--- src/rtl/mfa_pkg.sv ---
// Shared types and the round-robin search used by the RAM port arbiters.
// Sized for up to eight requesters; arbiters zero-extend their request vectors.
package mfa_pkg;

    localparam int ADDR_LEN_DEF = 6;
    localparam int DATA_LEN_DEF = 8;
    localparam int ADDR_W_DEF   = ADDR_LEN_DEF + 1;
    localparam int MAX_REQ      = 8;
    localparam int IDX_W        = 3;

    // RAM address width is always one bit wider than ADDR_LEN.
    function automatic int addr_w(input int addr_len);
        return addr_len + 1;
    endfunction

    typedef struct packed {
        logic [ADDR_W_DEF-1:0]   addr;
        logic [DATA_LEN_DEF-1:0] data;
    } ram_req_t;

    typedef struct packed {
        logic             found;
        logic [IDX_W-1:0] idx;
        logic [IDX_W-1:0] next_ptr;
    } rr_res_t;

    // Search ptr, ptr+1, ... (mod n) for the first active request.
    function automatic rr_res_t rr_next(input logic [IDX_W-1:0] ptr,
                                        input logic [MAX_REQ-1:0] req,
                                        input int n);
        rr_res_t res;
        int      idx;
        res = '0;
        for (int k = 0; k < MAX_REQ; k++) begin
            if (k < n) begin
                idx = (int'(ptr) + k) % n;
                if (!res.found && req[idx]) begin
                    res.found    = 1'b1;
                    res.idx      = IDX_W'(idx);
                    res.next_ptr = IDX_W'((idx + 1) % n);
                end
            end
        end
        return res;
    endfunction

endpackage

--- src/rtl/ram_port_arbiter_rr_arbiter.sv ---
// Single round-robin arbiter: combinational one-hot grant, pointer advances
// past the winner. Grants are suppressed while reset is asserted.
module rr_arbiter
    import mfa_pkg::*;
#(
    parameter int N = 2
) (
    input  logic         CLK,
    input  logic         RST,
    input  logic [N-1:0] req,
    output logic [N-1:0] gnt
);

    logic [IDX_W-1:0] ptr_q;
    logic [IDX_W-1:0] ptr_d;
    rr_res_t          res;

    always_comb begin
        res   = rr_next(ptr_q, MAX_REQ'(req), N);
        ptr_d = res.found ? res.next_ptr : ptr_q;
    end

    genvar gi;
    generate
        for (gi = 0; gi < N; gi++) begin : g_gnt
            assign gnt[gi] = !RST && res.found && (res.idx == IDX_W'(gi));
        end
    endgenerate

    always_ff @(posedge CLK or posedge RST) begin
        if (RST) begin
            ptr_q <= '0;
        end else begin
            ptr_q <= ptr_d;
        end
    end

endmodule

--- src/rtl/ram_port_arbiter.sv ---
// Shares one write port and one registered read port of the matrix RAM between
// NUM_REQ requesters; read data is returned one cycle after grant, one-hot tagged.
module ram_port_arbiter
    import mfa_pkg::*;
#(
    parameter int NUM_REQ  = 2,
    parameter int ADDR_LEN = 6,
    parameter int DATA_LEN = 8
) (
    input  logic                               CLK,
    input  logic                               RST,
    input  logic [NUM_REQ-1:0]                 wr_req,
    input  logic [NUM_REQ*(ADDR_LEN+1)-1:0]    wr_addr_in,
    input  logic [NUM_REQ*DATA_LEN-1:0]        wr_data_in,
    output logic [NUM_REQ-1:0]                 wr_gnt,
    input  logic [NUM_REQ-1:0]                 rd_req,
    input  logic [NUM_REQ*(ADDR_LEN+1)-1:0]    rd_addr_in,
    output logic [NUM_REQ-1:0]                 rd_gnt,
    output logic [NUM_REQ-1:0]                 rd_rsp_valid,
    output logic [DATA_LEN-1:0]                rd_rsp_data,
    output logic                               ram_wr_en,
    output logic [ADDR_LEN:0]                  ram_wr_addr,
    output logic [DATA_LEN-1:0]                ram_wr_data,
    output logic [ADDR_LEN:0]                  ram_rd_addr,
    input  logic [DATA_LEN-1:0]                ram_q
);

    localparam int ADDR_W = addr_w(ADDR_LEN);

    logic [NUM_REQ-1:0]  rsp_tag_q;
    logic [NUM_REQ-1:0]  rsp_tag_d;
    logic [ADDR_W-1:0]   wr_addr_sel [NUM_REQ];
    logic [DATA_LEN-1:0] wr_data_sel [NUM_REQ];
    logic [ADDR_W-1:0]   rd_addr_sel [NUM_REQ];

    rr_arbiter #(.N(NUM_REQ)) u_wr_arb (
        .CLK (CLK),
        .RST (RST),
        .req (wr_req),
        .gnt (wr_gnt)
    );

    rr_arbiter #(.N(NUM_REQ)) u_rd_arb (
        .CLK (CLK),
        .RST (RST),
        .req (rd_req),
        .gnt (rd_gnt)
    );

    // Grants are one-hot, so masking each slice and OR-ing yields the mux.
    genvar gi;
    generate
        for (gi = 0; gi < NUM_REQ; gi++) begin : g_sel
            assign wr_addr_sel[gi] = wr_gnt[gi] ? wr_addr_in[gi*ADDR_W +: ADDR_W] : '0;
            assign wr_data_sel[gi] = wr_gnt[gi] ? wr_data_in[gi*DATA_LEN +: DATA_LEN] : '0;
            assign rd_addr_sel[gi] = rd_gnt[gi] ? rd_addr_in[gi*ADDR_W +: ADDR_W] : '0;
        end
    endgenerate

    always_comb begin
        ram_wr_addr = '0;
        ram_wr_data = '0;
        ram_rd_addr = '0;
        for (int i = 0; i < NUM_REQ; i++) begin
            ram_wr_addr = ram_wr_addr | wr_addr_sel[i];
            ram_wr_data = ram_wr_data | wr_data_sel[i];
            ram_rd_addr = ram_rd_addr | rd_addr_sel[i];
        end
    end

    assign ram_wr_en = |wr_gnt;
    assign rsp_tag_d = rd_gnt;

    // Tag tracks which requester owns the data the RAM presents next cycle.
    always_ff @(posedge CLK or posedge RST) begin
        if (RST) begin
            rsp_tag_q <= '0;
        end else begin
            rsp_tag_q <= rsp_tag_d;
        end
    end

    assign rd_rsp_valid = rsp_tag_q;
    assign rd_rsp_data  = ram_q;

endmodule

--- config.mk ---
export PLATFORM = ihp-sg13g2
export DESIGN_NAME = ram_port_arbiter
export DESIGN_NICKNAME = d
export VERILOG_FILES = /design/src/rtl/mfa_pkg.sv /design/src/rtl/ram_port_arbiter_rr_arbiter.sv /design/src/rtl/ram_port_arbiter.sv
export SDC_FILE = /design/constraint.sdc
export NUM_CORES = 1
export LEC_CHECK = 0
export BUFFER_PORTS_ARGS = -buffer_cell sg13g2_buf_2
export CORE_AREA = 24 24 87 90
export CTS_BUF_LIST = sg13g2_buf_16
export DETAILED_ROUTE_END_ITERATION = 12
export DIE_AREA = 0 0 111 114
export GPL_ROUTABILITY_DRIVEN = 0
export PLACE_DENSITY = 0.73
export SKIP_LAST_GASP = 1
export SLEW_MARGIN = 20
export SYNTH_ARGS = -nofsm -noshare
export SYNTH_HDL_FRONTEND = slang
export SYNTH_SLANG_ARGS = --single-unit
--- constraint.sdc ---
create_clock -name CLK -period 0.9 [get_ports CLK]
set_input_delay 0.135 -clock CLK [delete_from_list [all_inputs] [get_ports CLK]]
set_output_delay 0.135 -clock CLK [all_outputs]
set_load 0.05 [all_outputs]
--- ihp-sg13g2_excerpts/config.mk ---
# From ihp-sg13g2/config.mk (excerpt)
# The design's config.mk overrides what is set with ?=.
export DONT_USE_CELLS += \
sg13g2_lgcp_1 \
sg13g2_sighold \
sg13g2_slgcp_1 \
sg13g2_dfrbp_2
export MIN_ROUTING_LAYER    ?= Metal2
export MAX_ROUTING_LAYER    ?= Metal5
--- ihp-sg13g2_excerpts/tech.lef ---
# From ihp-sg13g2/lef/sg13g2_tech.lef (excerpt)
LAYER Metal1
  TYPE ROUTING ;
  DIRECTION HORIZONTAL ;
  PITCH 0.42 ;
  WIDTH 0.16 ;
END Metal1
LAYER Metal2
  TYPE ROUTING ;
  DIRECTION VERTICAL ;
  PITCH 0.48 ;
  WIDTH 0.20 ;
END Metal2
LAYER Metal3
  TYPE ROUTING ;
  DIRECTION HORIZONTAL ;
  PITCH 0.42 ;
  WIDTH 0.20 ;
END Metal3
LAYER Metal4
  TYPE ROUTING ;
  DIRECTION VERTICAL ;
  PITCH 0.48 ;
  WIDTH 0.20 ;
END Metal4
LAYER Metal5
  TYPE ROUTING ;
  DIRECTION HORIZONTAL ;
  PITCH 0.42 ;
  WIDTH 0.20 ;
END Metal5
# From ihp-sg13g2/lef/sg13g2_stdcell.lef (excerpt)
SITE CoreSite
  CLASS CORE ;
  SIZE 0.48 BY 3.78 ;
END CoreSite
--- ihp-sg13g2_excerpts/setRC.tcl ---
# From ihp-sg13g2/setRC.tcl (excerpt)
# kohm/um and pF/um, for estimates until the routed wires are extracted.
set_layer_rc -layer Metal2 -resistance 2.53519E-03 -capacitance 1.69121E-04
set_layer_rc -layer Metal3 -resistance 1.54329E-03 -capacitance 1.82832E-04
set_layer_rc -layer Metal4 -resistance 6.31424E-04 -capacitance 1.66454E-04
set_layer_rc -layer Metal5 -resistance 6.84051E-04 -capacitance 8.57431E-05
set_wire_rc -signal -resistance 2.07259E-03 -capacitance 1.73072E-04
set_wire_rc -clock -resistance 2.48603E-03 -capacitance 1.44812E-04
--- ihp-sg13g2_excerpts/cells.lib ---
/* Excerpt of the cell library that the flow read, with its values unchanged. Cells: for some kinds
   of gate, the type with the most total area after synthesis of run 1. It also covers part of the
   worst setup path after layout of run 1. Delay tables are given for some arcs of that path, cut to
   the rows and columns near its slews and loads. Further tables are examples, with their first few
   index points only. Everything else is left out. */
/* ihp-sg13g2/lib/sg13g2_stdcell_typ_1p20V_25C.lib */
library (sg13g2_stdcell_typ_1p20V_25C) {
  delay_model : table_lookup;
  capacitive_load_unit (1,pf);
  leakage_power_unit : "1pW";
  time_unit : "1ns";
  voltage_unit : "1V";
  nom_temperature : 25;
  nom_voltage : 1.2;
  operating_conditions (sg13g2_stdcell_typ_1p20V_25C) {
    process : 1;
    temperature : 25;
    voltage : 1.2;
  }
  power_lut_template (POWER_7x7ds1) {
    variable_1 : input_transition_time;
    variable_2 : total_output_net_capacitance;
  }
  lu_table_template (TIMING_DELAY_7x7ds1) {
    variable_1 : input_net_transition;
    variable_2 : total_output_net_capacitance;
  }
  cell (sg13g2_a21oi_1) {
    area : 9.072;
    cell_leakage_power : 114.477;
    pin (Y) {
      direction : "output";
      function : "!((A1*A2)+B1)";
    }
    pin (A1) {
      direction : "input";
      capacitance : 0.00301392;
      rise_capacitance : 0.00298592;
      fall_capacitance : 0.00304192;
    }
    pin (A2) {
      direction : "input";
      capacitance : 0.00304949;
      rise_capacitance : 0.00309582;
      fall_capacitance : 0.00300316;
    }
    pin (B1) {
      direction : "input";
      capacitance : 0.00287829;
      rise_capacitance : 0.0029488;
      fall_capacitance : 0.00280779;
    }
  }
  cell (sg13g2_a21oi_2) {
    area : 14.5152;
    pin (Y) {
      direction : "output";
      function : "!((A1*A2)+B1)";
      timing () {
        related_pin : "A1";
        timing_sense : negative_unate;
        timing_type : combinational;
        cell_rise (TIMING_DELAY_7x7ds1) {
          index_1 ("0.0186, 0.0966, 0.174");
          index_2 ("0.001, 0.0468");
          values ( \
            "0.0426892, 0.17852", \
            "0.0672979, 0.210893", \
            "0.0802396, 0.238021" \
          );
        }
      }
    }
    pin (A1) {
      direction : "input";
      capacitance : 0.00581304;
      rise_capacitance : 0.00575811;
      fall_capacitance : 0.00586796;
    }
    pin (A2) {
      direction : "input";
      capacitance : 0.00608028;
      rise_capacitance : 0.00617136;
      fall_capacitance : 0.0059892;
    }
    pin (B1) {
      direction : "input";
      capacitance : 0.00564011;
      rise_capacitance : 0.00578165;
      fall_capacitance : 0.00549856;
    }
  }
  cell (sg13g2_and3_1) {
    area : 12.7008;
    cell_leakage_power : 146.662;
    pin (X) {
      direction : "output";
      function : "(A*B*C)";
    }
    pin (A) {
      direction : "input";
      capacitance : 0.00253572;
      rise_capacitance : 0.0025286;
      fall_capacitance : 0.00254283;
    }
    pin (B) {
      direction : "input";
      capacitance : 0.00251441;
      rise_capacitance : 0.00255653;
      fall_capacitance : 0.00247229;
    }
    pin (C) {
      direction : "input";
      capacitance : 0.00252248;
      rise_capacitance : 0.00257661;
      fall_capacitance : 0.00246835;
    }
  }
  cell (sg13g2_buf_8) {
    area : 23.5872;
    cell_leakage_power : 692.69;
    pin (X) {
      direction : "output";
      function : "A";
      timing () {
        related_pin : "A";
        timing_sense : positive_unate;
        timing_type : combinational;
        cell_rise (TIMING_DELAY_7x7ds1) {
          index_1 ("0.0186, 0.0966");
          index_2 ("0.001, 0.1872, 0.312");
          values ( \
            "0.0558704, 0.128711, 0.172578", \
            "0.0936785, 0.167695, 0.211413" \
          );
        }
      }
    }
    pin (A) {
      direction : "input";
      capacitance : 0.00856578;
      rise_capacitance : 0.00870885;
      fall_capacitance : 0.00842272;
    }
  }
  cell (sg13g2_dfrbpq_1) {
    area : 48.9888;
    cell_leakage_power : 510.516;
    pin (Q) {
      direction : "output";
      function : "IQ";
    }
    pin (CLK) {
      direction : "input";
      capacitance : 0.00276968;
      rise_capacitance : 0.00296935;
      fall_capacitance : 0.00253673;
    }
    pin (D) {
      direction : "input";
      capacitance : 0.00141962;
      rise_capacitance : 0.00140953;
      fall_capacitance : 0.00142972;
    }
    pin (RESET_B) {
      direction : "input";
      capacitance : 0.00508666;
      rise_capacitance : 0.00509659;
      fall_capacitance : 0.00507838;
    }
    ff (IQ,IQN) {
      clear : "RESET_B'";
      clocked_on : "CLK";
      next_state : "D";
    }
  }
  cell (sg13g2_dfrbpq_2) {
    area : 50.8032;
    pin (Q) {
      direction : "output";
      function : "IQ";
      timing () {
        related_pin : "CLK";
        timing_sense : non_unate;
        timing_type : rising_edge;
        cell_rise (TIMING_DELAY_7x7ds1) {
          index_1 ("0.0186, 0.0966");
          index_2 ("0.001, 0.0468");
          values ( \
            "0.167479, 0.239245", \
            "0.205028, 0.276785" \
          );
        }
      }
    }
    pin (CLK) {
      direction : "input";
      capacitance : 0.00277906;
      rise_capacitance : 0.00297907;
      fall_capacitance : 0.00254571;
    }
    pin (D) {
      direction : "input";
      capacitance : 0.00142328;
      rise_capacitance : 0.00141333;
      fall_capacitance : 0.00143324;
    }
    pin (RESET_B) {
      direction : "input";
      capacitance : 0.00513072;
      rise_capacitance : 0.00514108;
      fall_capacitance : 0.00512209;
    }
    ff (IQ,IQN) {
      clear : "RESET_B'";
      clocked_on : "CLK";
      next_state : "D";
    }
  }
  cell (sg13g2_nand2b_2) {
    area : 14.5152;
    pin (Y) {
      direction : "output";
      function : "!(!A_N*B)";
      timing () {
        related_pin : "A_N";
        timing_sense : positive_unate;
        timing_type : combinational;
        cell_rise (TIMING_DELAY_7x7ds1) {
          index_1 ("0.0186, 0.0966");
          index_2 ("0.001, 0.0468, 0.078");
          values ( \
            "0.0679004, 0.13623, 0.179769", \
            "0.107314, 0.176272, 0.219833" \
          );
        }
      }
    }
    pin (A_N) {
      direction : "input";
      capacitance : 0.00219968;
      rise_capacitance : 0.00223209;
      fall_capacitance : 0.00216728;
    }
    pin (B) {
      direction : "input";
      capacitance : 0.00561566;
      rise_capacitance : 0.00570838;
      fall_capacitance : 0.00552294;
    }
  }
  cell (sg13g2_nand3_1) {
    area : 9.072;
    cell_leakage_power : 87.1848;
    pin (Y) {
      direction : "output";
      function : "!(A*B*C)";
      timing () {
        related_pin : "B";
        timing_sense : negative_unate;
        timing_type : combinational;
        cell_fall (TIMING_DELAY_7x7ds1) {
          index_1 ("0.0186, 0.0966");
          index_2 ("0.001, 0.0234");
          values ( \
            "0.0533148, 0.188643", \
            "0.0793009, 0.223065" \
          );
        }
      }
      internal_power () {
        related_pin : "C";
        rise_power (POWER_7x7ds1) {
          index_1 ("0.0186, 0.0966, 0.174");
          index_2 ("0.001, 0.0234");
          values ( \
            "0.00232837, 0.00234017", \
            "0.00211818, 0.00223454", \
            "0.00217747, 0.0021787" \
          );
        }
      }
    }
    pin (A) {
      direction : "input";
      capacitance : 0.00287977;
      rise_capacitance : 0.00291574;
      fall_capacitance : 0.0028438;
    }
    pin (B) {
      direction : "input";
      capacitance : 0.00300949;
      rise_capacitance : 0.00311491;
      fall_capacitance : 0.00290407;
    }
    pin (C) {
      direction : "input";
      capacitance : 0.00297917;
      rise_capacitance : 0.00310025;
      fall_capacitance : 0.00285809;
    }
  }
}
# ---- Word level (Yosys, flattened, before mapping)
# Index checks and enable logic that the tools add are counted.
dict set report totals {
  register_bits 4
  in_bits 58
  output_inout_bits 37
  elab_cells 58
}
dict set report op_classes {
  addsub 6
  magnitude_cmp 4
  eq_ne 2
  n_mux 20
  n_bitwise 9
  n_reduce_logical 14
}
# op n
set op_table {}
lappend op_table {{$mux W7} 8}
lappend op_table {{$mux W8} 2}
lappend op_table {{$or A7 B7 Y7} 2}
lappend op_table {{$lt A2 B5 Y1 const B} 2}
lappend op_table {{$logic_and A1 B1 Y1} 8}
lappend op_table {{$lt A1 B4 Y1 const B} 2}
lappend op_table {{$mux W1} 8}
lappend op_table {{$or A8 B8 Y8} 1}
lappend op_table {{$add A2 B2 Y3 const B} 2}
lappend op_table {{$eq A3 B1 Y1 const B} 2}
lappend op_table {{$logic_not A3 Y1} 2}
lappend op_table {{$add A1 B1 Y1 const B} 4}
lappend op_table {{$and A1 B1 Y1 const A} 4}
lappend op_table {{$bmux W1 S2} 2}
lappend op_table {{$logic_not A1 Y1} 3}
lappend op_table {{$and A1 B1 Y1} 2}
lappend op_table {{$reduce_or A2 Y1} 1}

# ---- Depth between registers and ports, before layout
# Gate-level depths: netlist of run 1.
dict set report logic_depth {
  depth_word 11
  ltp_mapped 6
  depth_no_buf 3
}

# ---- Cells and area by module
# Synthesis of run 1 repeated with hierarchy kept, for this count alone.
dict set report hier_totals {
  hier_cells 74
  area_unflattened_um2 819.3
}
# module n_inst cells_each area_each_um2
set by_module_without_submodules {}
lappend by_module_without_submodules {ram_port_arbiter 1 58 597.9}
lappend by_module_without_submodules {rr_arbiter 2 8 110.7}

# ---- Least setup slack after synthesis of run 1
# Ideal clock, no wire load.
dict set report synth_path {
  kind {reg2out}
  from {register u_wr_arb.ptr_q[0]}
  to {output port ram_wr_addr[0]}
  arrival_ns 0.849
  required_ns 0.765
  setup_slack_ns -0.084
  path_stages_with_launch 6
  cell_sequence {dfrbpq_1 nand2b_2 buf_8 buf_16 nand3_1 a21oi_1}
}
dict set report synth_via {
  elab_chain_cells 11
  word_cells_on_any_way 19
  cone_classes {add/sub: 1; eq/ne: 1; mux: 9; bitwise: 2; reduce/logical: 6}
}
# element line
set synth_lines {}
lappend synth_lines {{start, declared} ram_port_arbiter_rr_arbiter.sv:14} ;# logic [IDX_W-1:0] ptr_q;
lappend synth_lines {{start signal, assigned} ram_port_arbiter_rr_arbiter.sv:34} ;# ptr_q <= ptr_d;
lappend synth_lines {{$add A1 B1 Y1} mfa_pkg.sv:36} ;# idx = (int'(ptr) + k) % n;
lappend synth_lines {{$and A1 B1 Y1 (no source line)} --}
lappend synth_lines {{$bmux W1 S2} mfa_pkg.sv:37} ;# if (!res.found && req[idx]) begin
lappend synth_lines {{$mux W1 (not written as such) (2 in a row)} mfa_pkg.sv:37}
lappend synth_lines {{$logic_and A1 B1 Y1} mfa_pkg.sv:37}
lappend synth_lines {{$mux W7 (*)} mfa_pkg.sv:37}
lappend synth_lines {{$eq A3 B1 Y1 (tied with other cells)} ram_port_arbiter_rr_arbiter.sv:26} ;# assign gnt[gi] = !RST && res.found && (res.idx == IDX_W'(gi));
lappend synth_lines {{$logic_and A1 B1 Y1} ram_port_arbiter_rr_arbiter.sv:26}
lappend synth_lines {{$mux W7} ram_port_arbiter.sv:54} ;# assign wr_addr_sel[gi] = wr_gnt[gi] ? wr_addr_in[gi*ADDR_W +: ADDR_W] : '0;
lappend synth_lines {{$or A7 B7 Y7 (*)} ram_port_arbiter.sv:65} ;# ram_wr_addr = ram_wr_addr | wr_addr_sel[i];
lappend synth_lines {{end, declared} ram_port_arbiter.sv:22} ;# output logic [ADDR_LEN:0] ram_wr_addr,
# Every way passes the cells marked *; elsewhere a longest branch is shown, timed or not. The select of a mux whose other input is x is not followed.

# ---- Final worst setup path of run 1
dict set report layout_path {
  from {register u_wr_arb.ptr_q[0]}
  to {output port ram_wr_data[6]}
}
dict set report layout_via {
  elab_chain_cells 11
  word_cells_on_any_way 19
  cone_classes {add/sub: 1; eq/ne: 1; mux: 9; bitwise: 2; reduce/logical: 6}
}
# element line
set layout_lines {}
lappend layout_lines {{$add A1 B1 Y1} mfa_pkg.sv:36}
lappend layout_lines {{$and A1 B1 Y1 (no source line)} --}
lappend layout_lines {{$bmux W1 S2} mfa_pkg.sv:37}
lappend layout_lines {{$mux W1 (not written as such) (2 in a row)} mfa_pkg.sv:37}
lappend layout_lines {{$logic_and A1 B1 Y1} mfa_pkg.sv:37}
lappend layout_lines {{$mux W7 (*)} mfa_pkg.sv:37}
lappend layout_lines {{$eq A3 B1 Y1 (tied with other cells)} ram_port_arbiter_rr_arbiter.sv:26}
lappend layout_lines {{$logic_and A1 B1 Y1} ram_port_arbiter_rr_arbiter.sv:26}
lappend layout_lines {{$mux W8} ram_port_arbiter.sv:55} ;# assign wr_data_sel[gi] = wr_gnt[gi] ? wr_data_in[gi*DATA_LEN +: DATA_LEN] : '0;
lappend layout_lines {{$or A8 B8 Y8 (*)} ram_port_arbiter.sv:66} ;# ram_wr_data = ram_wr_data | wr_data_sel[i];
lappend layout_lines {{end, declared} ram_port_arbiter.sv:23} ;# output logic [DATA_LEN-1:0] ram_wr_data,
# Marks and branches as above.

# ---- The excerpt's cells in the synthesized netlist of run 1
# cell n area_um2
set synth_cell_usage {}
lappend synth_cell_usage {nand3_1 44 399.2}
lappend synth_cell_usage {a21oi_1 22 199.6}
lappend synth_cell_usage {dfrbpq_1 4 196.0}
lappend synth_cell_usage {buf_8 4 94.3}
lappend synth_cell_usage {and3_1 4 50.8}
lappend synth_cell_usage {nand2b_2 2 29.0}
lappend synth_cell_usage {{types not in the excerpt (7)} 25 266.7}
lappend synth_cell_usage {total 105 1235.6}

# ---- Slew, load and delay along the final worst setup path of run 1
# Loads are pin plus wire capacitance. Wire resistance can move a delay away from a plain table lookup.
dict set report layout_path_start {
  kind {reg2out}
  launch_clock_arrival_ns 0.1153
}
# cell pins edge_in_out wire_delay_in_ns input_transition_ns load_pF arc_delay_ns t_out_ns
set layout_arcs {}
lappend layout_arcs {dfrbpq_2 {CLK -> Q} {rise -> rise} 0.0000 0.0165 0.0145 0.1875 0.3028}
lappend layout_arcs {nand2b_2 {A_N -> Y} {rise -> rise} 0.0002 0.0426 0.0261 0.1175 0.4205}
lappend layout_arcs {buf_8 {A -> X} {rise -> rise} 0.0002 0.0680 0.0291 0.0908 0.5114}
lappend layout_arcs {nand3_1 {B -> Y} {rise -> fall} 0.0002 0.0293 0.0092 0.1069 0.6186}
lappend layout_arcs {a21oi_2 {A1 -> Y} {fall -> rise} 0.0001 0.1087 0.0132 0.1080 0.7267}
lappend layout_arcs {buf_8 {A -> X} {rise -> rise} 0.0002 0.0816 0.0545 0.1071 0.8340}
dict set report layout_capture {
  arrival_ns 0.8350
  required_ns 0.7650
  setup_slack_ns -0.0700
}

==> run metrics, run 1 <==
Hold Fails Final Rpt 0; GRT Overall Usage 0.0611; Syn Area/Cell 11.8 sq um; clock sink count 4; # rows 16; DRT Pass-1 Iters 4; clock tree from TritonCTS built; Finished Cell Area 2490 sq um; grt ovf 0; peak ir drop on the vdd network 2.46 mV; Worst-path clk slew 20 ps; total wire length 5.70 mm; clock period minus final worst setup slack 970 ps; H-tree depth 1; Worst-Margin Slew 220 ps; share of layout cells above drive strength 1 0.603; pre-CTS WS -20.2 ps; Clk network pwr share 0.391; Hold Crit Depth 2; max_slew headroom 0.912; Setup WS post-layout -70.0 ps; worst min path class input pin to flip-flop; Critical Path Fanout Max 7; initial antenna violation count 0; dpl hpwl 4.72 mm; CP Launch Type flip-flop; Vert. Die Dim 114 um; # Taps 0; final core occ 0.654; internal power 1.04 mW; crit end category output port; Buffers on Ports 78; Starting Density 0.325; Comb power frac 0.424; Total Power 1.47 mW; Ant. Diodes 0; Final setup viols 23; clock tree buffer depth 2; Syn Nets 163; fin crit share 1.08; Seq/Total Area, Yosys 0.159; Ports 95; ANT nets after route 0; Crit Path Category flip-flop to output port; failing checks setup timing; Cell variety after synth 13; #FFs+latches synth 4; WP data arrival 840 ps; Max-Cap Viols 0; DIE WIDTH 111 um; Nets 249; highest clock rate 1.03 GHz; status complete, but fails checks; yosys warns 1; wire length on Metal2 3.33 mm; Root Driver buf_16; vias in the first global route 1084; Reg2Reg Depth 5; wire length of the first global-routing pass 8.27 mm; max-fanout violation count 0; Pwr Density 590 nW/um^2; die area 12700 sq um; post-DR vias/cell 5.53; clock latency reported for the late side of the worst-skew pair 120 ps; post-synthesis cell area 1240 sq um; Core Area 3800 sq um; DR vias 1046; RSZ-0062 raised after global routing yes; total CTS buffers 3; area grow syn2layout 101%; Area after DPL 1910 sq um; number of remaining DRC errors 0; Metal4 wire length 49 um; sequential power share 0.185; Fillers 199; largest net degree at the start of global routing 9; Worst EP required 760 ps; Synth Instances 105; 1st-iter DRT viols 72; routed wire length on Metal3 2.33 mm; P_sw 0.430 mW; max-slew violation count 0; Clock Skew 0.160 ps; wire per inst 30.2 um; Leak 113 nW; sw frac 0.293
-- path summary, 6_finish.rpt --
| kind | startpoint | to | slack [ps] |
|---|---|---|---|
| max in group asynchronous | RST | rd_rsp_valid[1] | 510 |
| min | rd_req[0] | rd_rsp_valid[0] | 230 |
| min reg2reg | u_wr_arb.ptr_q[0] | u_wr_arb.ptr_q[0] | 300 |
| max reg2reg | u_rd_arb.ptr_q[0] | u_rd_arb.ptr_q[0] | 110 |
| max | u_wr_arb.ptr_q[0] | ram_wr_data[6] | -70 |
| min in group asynchronous | RST | u_wr_arb.ptr_q[0] | 370 |
-- final cells by class --
type,instances,area [sq um],share of cell area
Clock buffer,3,136,0.0547
Inverter,3,18.1,0.00730
Multi-Input combinational cell,78,853,0.343
Sequential cell,4,198,0.0796
Timing Repair Buffer,101,1280,0.515
-- power groups by stage --
stage                     registers (mW)  logic [mW]  clock network [mW]
after floorplan                    0.278       0.367                   0
after global placement             0.270       0.482                   0
after detailed placement           0.270       0.493                   0
after CTS                          0.272       0.618               0.578
after global routing               0.274       0.659               0.588
final                              0.271       0.623               0.574
-- layout by cell type (no fill, tap or decap) --
| cell type | n |
|---|---|
| buf_1 | 18 |
| inv_1 | 2 |
| buf_2 | 55 |
| o21ai_1 | 2 |
| and3_1 | 4 |
| nor2_1 | 2 |
| buf_4 | 1 |
| nand3_1 | 44 |
| nand2b_2 | 2 |
| dfrbpq_1 | 3 |
| dfrbpq_2 | 1 |
| a21oi_2 | 22 |
| buf_8 | 27 |
| inv_2 | 1 |
| nand2_2 | 2 |
| buf_16 | 3 |
-- kinds of logic after synthesis --
kind of cell / synth area share
flops: 0.159
simple gates: 0.417
buf+inv: 0.248
compound gates: 0.176
-- timing repair --
| item | 4_1_cts | 5_1_grt |
|---|---|---|
| setup endpoints to repair | 25 | 26 |
| hold buffers | 0 | 0 |
| setup buffers | 2 | 1 |
| gates resized for setup | 60 | 3 |
| pin swaps | 42 | 5 |
-- sequential cells by signal (all words and copies together), names as in the netlist --
signal,cells
u_rd_arb.ptr_q,1
u_wr_arb.ptr_q,1
rd_rsp_valid,2
-- layer usage --
metal / vias to the layer above / GRT usage / part of all wire
Metal1: 539 / - / -
Metal2: 499 / 0.173 / 0.58
Metal3: 8 / 0.0838 / 0.41
Metal4: 0 / 0 / 0.0086
Metal5: - / 0 / 0
-- worst max-delay path: stages, from the launching register on --
cell and delay (ps):
dfrbpq_2 190, nand2b_2 120, buf_8 90, nand3_1 110
a21oi_2 110, buf_8 110
-- stage by stage --
| stage | TNS, ps | hold slack (ps) | cells |
|---|---|---|---|
| 6_report | -857 | 234 | 189 |
| 5_1_grt | -2020 | 236 | 189 |
| 4_1_cts | -944 | 228 | 188 |
| 3_5_place_dp | -71.8 | 270 | 183 |
| 3_3_place_gp | -6.97 | 270 | 183 |
| 2_1_floorplan | -119 | 286 | 105 |
-- cell usage after synthesis (all sizes together) --
cell type	count	share of area
dfrbpq	4	0.16
inv	3	0.013
o21ai	2	0.015
and3	4	0.041
a21oi	22	0.16
nand2b	2	0.023
nor2	2	0.012
nand3	44	0.32
buf	20	0.23
nand2	2	0.018
No activity file was read; power rests on OpenSTA's default activity.
==> inputs of run 2 (changes only) <==
==> constraint.sdc (replaced) <==
create_clock -name CLK -period 0.9 [get_ports CLK]
set_input_delay 0.18 -clock CLK [delete_from_list [all_inputs] [get_ports CLK]]
set_output_delay 0.18 -clock CLK [all_outputs]
set_load 0.05 [all_outputs]
==> run metrics, run 2 (same netlist as run 1, synthesis figures left out) <==
Crit Path Category flip-flop to output port (unchanged); total CTS buffers 3 (unchanged); Nets 253 (was 249); Worst-Margin Slew 213 ps (was 220 ps); Ant. Diodes 0 (unchanged); Ports 95 (unchanged); number of remaining DRC errors 0 (unchanged); CP Launch Type flip-flop (unchanged); Buffers on Ports 78 (unchanged); clock period minus final worst setup slack 1050 ps (was 970 ps); Multi-input gate area 851 sq um (was 853 sq um); dpl hpwl 4.63 mm (was 4.72 mm); highest clock rate 0.953 GHz (was 1.03 GHz); Worst EP required 720 ps (was 760 ps); Fillers 176 (was 199); max-fanout violation count 0 (unchanged); 1st-iter DRT viols 102 (was 72); H-tree depth 1 (unchanged); final core occ 0.688 (was 0.654); DR vias 1129 (was 1046); Max-Cap Viols 0 (unchanged); vias in the first global route 1143 (was 1084); max-slew violation count 0 (unchanged); crit end category output port (unchanged); most common cell after layout, fill and taps aside buf_2 (unchanged); Root Driver buf_16 (unchanged); Critical Path Fanout Max 7 (unchanged); setup TNS after final layout -2250 ps (was -857 ps); grt ovf 0 (unchanged); # rows 16 (unchanged); max_slew headroom 0.915 (was 0.912); Hold Buf Count CTS 0 (unchanged); Total Power 1.52 mW (was 1.47 mW); Setup WS post-layout -149 ps (was -70.0 ps); largest net degree at the start of global routing 9 (unchanged); fin crit share 1.17 (was 1.08); ANT nets after route 0 (unchanged); area grow syn2layout 112% (was 101%); initial antenna violation count 0 (unchanged); post-DR vias/cell 5.85 (was 5.53); clock latency reported for the late side of the worst-skew pair 120 ps (about the same); Vert. Die Dim 114 um (unchanged); Leak 112 nW (was 113 nW); DRT Pass-1 Iters 4 (unchanged); Area after DPL 2010 sq um (was 1910 sq um); GRT Overall Usage 0.0670 (was 0.0611); share of layout cells above drive strength 1 0.632 (was 0.603); Starting Density 0.325 (unchanged); peak ir drop on the vdd network 4.15 mV (was 2.46 mV); clock tree buffer depth 2 (unchanged); max reg flops 2 (unchanged); total wire length 6.17 mm (was 5.70 mm); Pwr Density 581 nW/um^2 (was 590 nW/um^2); wire per inst 32.0 um (was 30.2 um); # Taps 0 (unchanged); failing checks setup timing (unchanged); clock sink count 4 (unchanged); Finished Cell Area 2620 sq um (was 2490 sq um); Clock Skew 0.798 ps (was 0.160 ps); highest-count cells in the layout ignoring fill and taps 57 x buf_2, 44 x nand3_1, 33 x buf_8 (was 55 x buf_2, 44 x nand3_1, 27 x buf_8); Worst-path clk slew 20 ps (about the same); die area 12700 sq um (unchanged); RSZ-0062 raised after global routing yes (unchanged); Reg area 196 sq um (was 198 sq um); Final setup viols 26 (was 23); WP data arrival 870 ps (was 840 ps); wire length of the first global-routing pass 9.04 mm (was 8.27 mm); DIE WIDTH 111 um (unchanged); status complete, but fails checks (unchanged); worst min path class input pin to flip-flop (unchanged); Hold Fails Final Rpt 0 (unchanged); Core Area 3800 sq um (unchanged); clock tree from TritonCTS built (unchanged)
run 2: cell count changes in the layout (fill, tap and decap cells not counted), sizes merged:
| cell | before | now |
|---|---|---|
| buf | 104 | 108 |
run 2: timing repair:
| item | CTS | global route |
|---|---|---|
| pin swaps | 26 | 13 |
| setup buffers | 2 | 0 |
| endpoints found under the setup margin | 26 | 27 |
| gates resized for setup | 63 | 6 |
run 2: final timing paths:
kind	from	to	slack (ps)	depth (start not counted)
worst max-delay path	u_wr_arb.ptr_q[0]	ram_wr_addr[6]	-150	5
worst min-delay path	rd_req[1]	u_rd_arb.ptr_q[0]	260	2
worst max register to register	u_rd_arb.ptr_q[0]	rd_rsp_valid[1]	230	3
worst min register to register	u_rd_arb.ptr_q[0]	u_rd_arb.ptr_q[0]	380	3
max in group asynchronous	RST	u_wr_arb.ptr_q[0]	440	2
min in group asynchronous	RST	rd_rsp_valid[0]	440	2
run 2: final cells by class:
| class | count | share of cell area |
|---|---|---|
| Sequential cell | 4 | 0.0748 |
| Clock buffer | 3 | 0.0520 |
| Multi-Input combinational cell | 78 | 0.325 |
| Timing Repair Buffer | 105 | 0.542 |
| Inverter | 3 | 0.00624 |
run 2: worst max-delay path: stages, from the launching register on:
cell and delay, ps:
dfrbpq_1 180, nand2b_2 120, buf_8 90, nand3_1 140, a21oi_2 120, buf_8 110
run 2: routing by layer:
metal / vias to the layer above / track usage / wire (um)
Metal1: 549 / - / -
Metal2: 548 / 0.185 / 3500
Metal3: 32 / 0.0909 / 2480
Metal4: 0 / 0.00578 / 195
Metal5: - / 0 / 0
run 2: power breakdown:
group | switching (mW) | total, mW | internal, mW
clock | 0.0933 | 0.576 | 0.483
sequential | 0.00534 | 0.267 | 0.262
combinational | 0.350 | 0.679 | 0.329
run 2: through the flow:
stage               hold WS (ps)  cells  worst slack, ps
floorplan                    286    105             -101
CTS                          257    193             -112
global route                 279    193             -211
global placement             360    188            -26.8
finish                       259    193             -149
detailed placement           356    188            -61.7
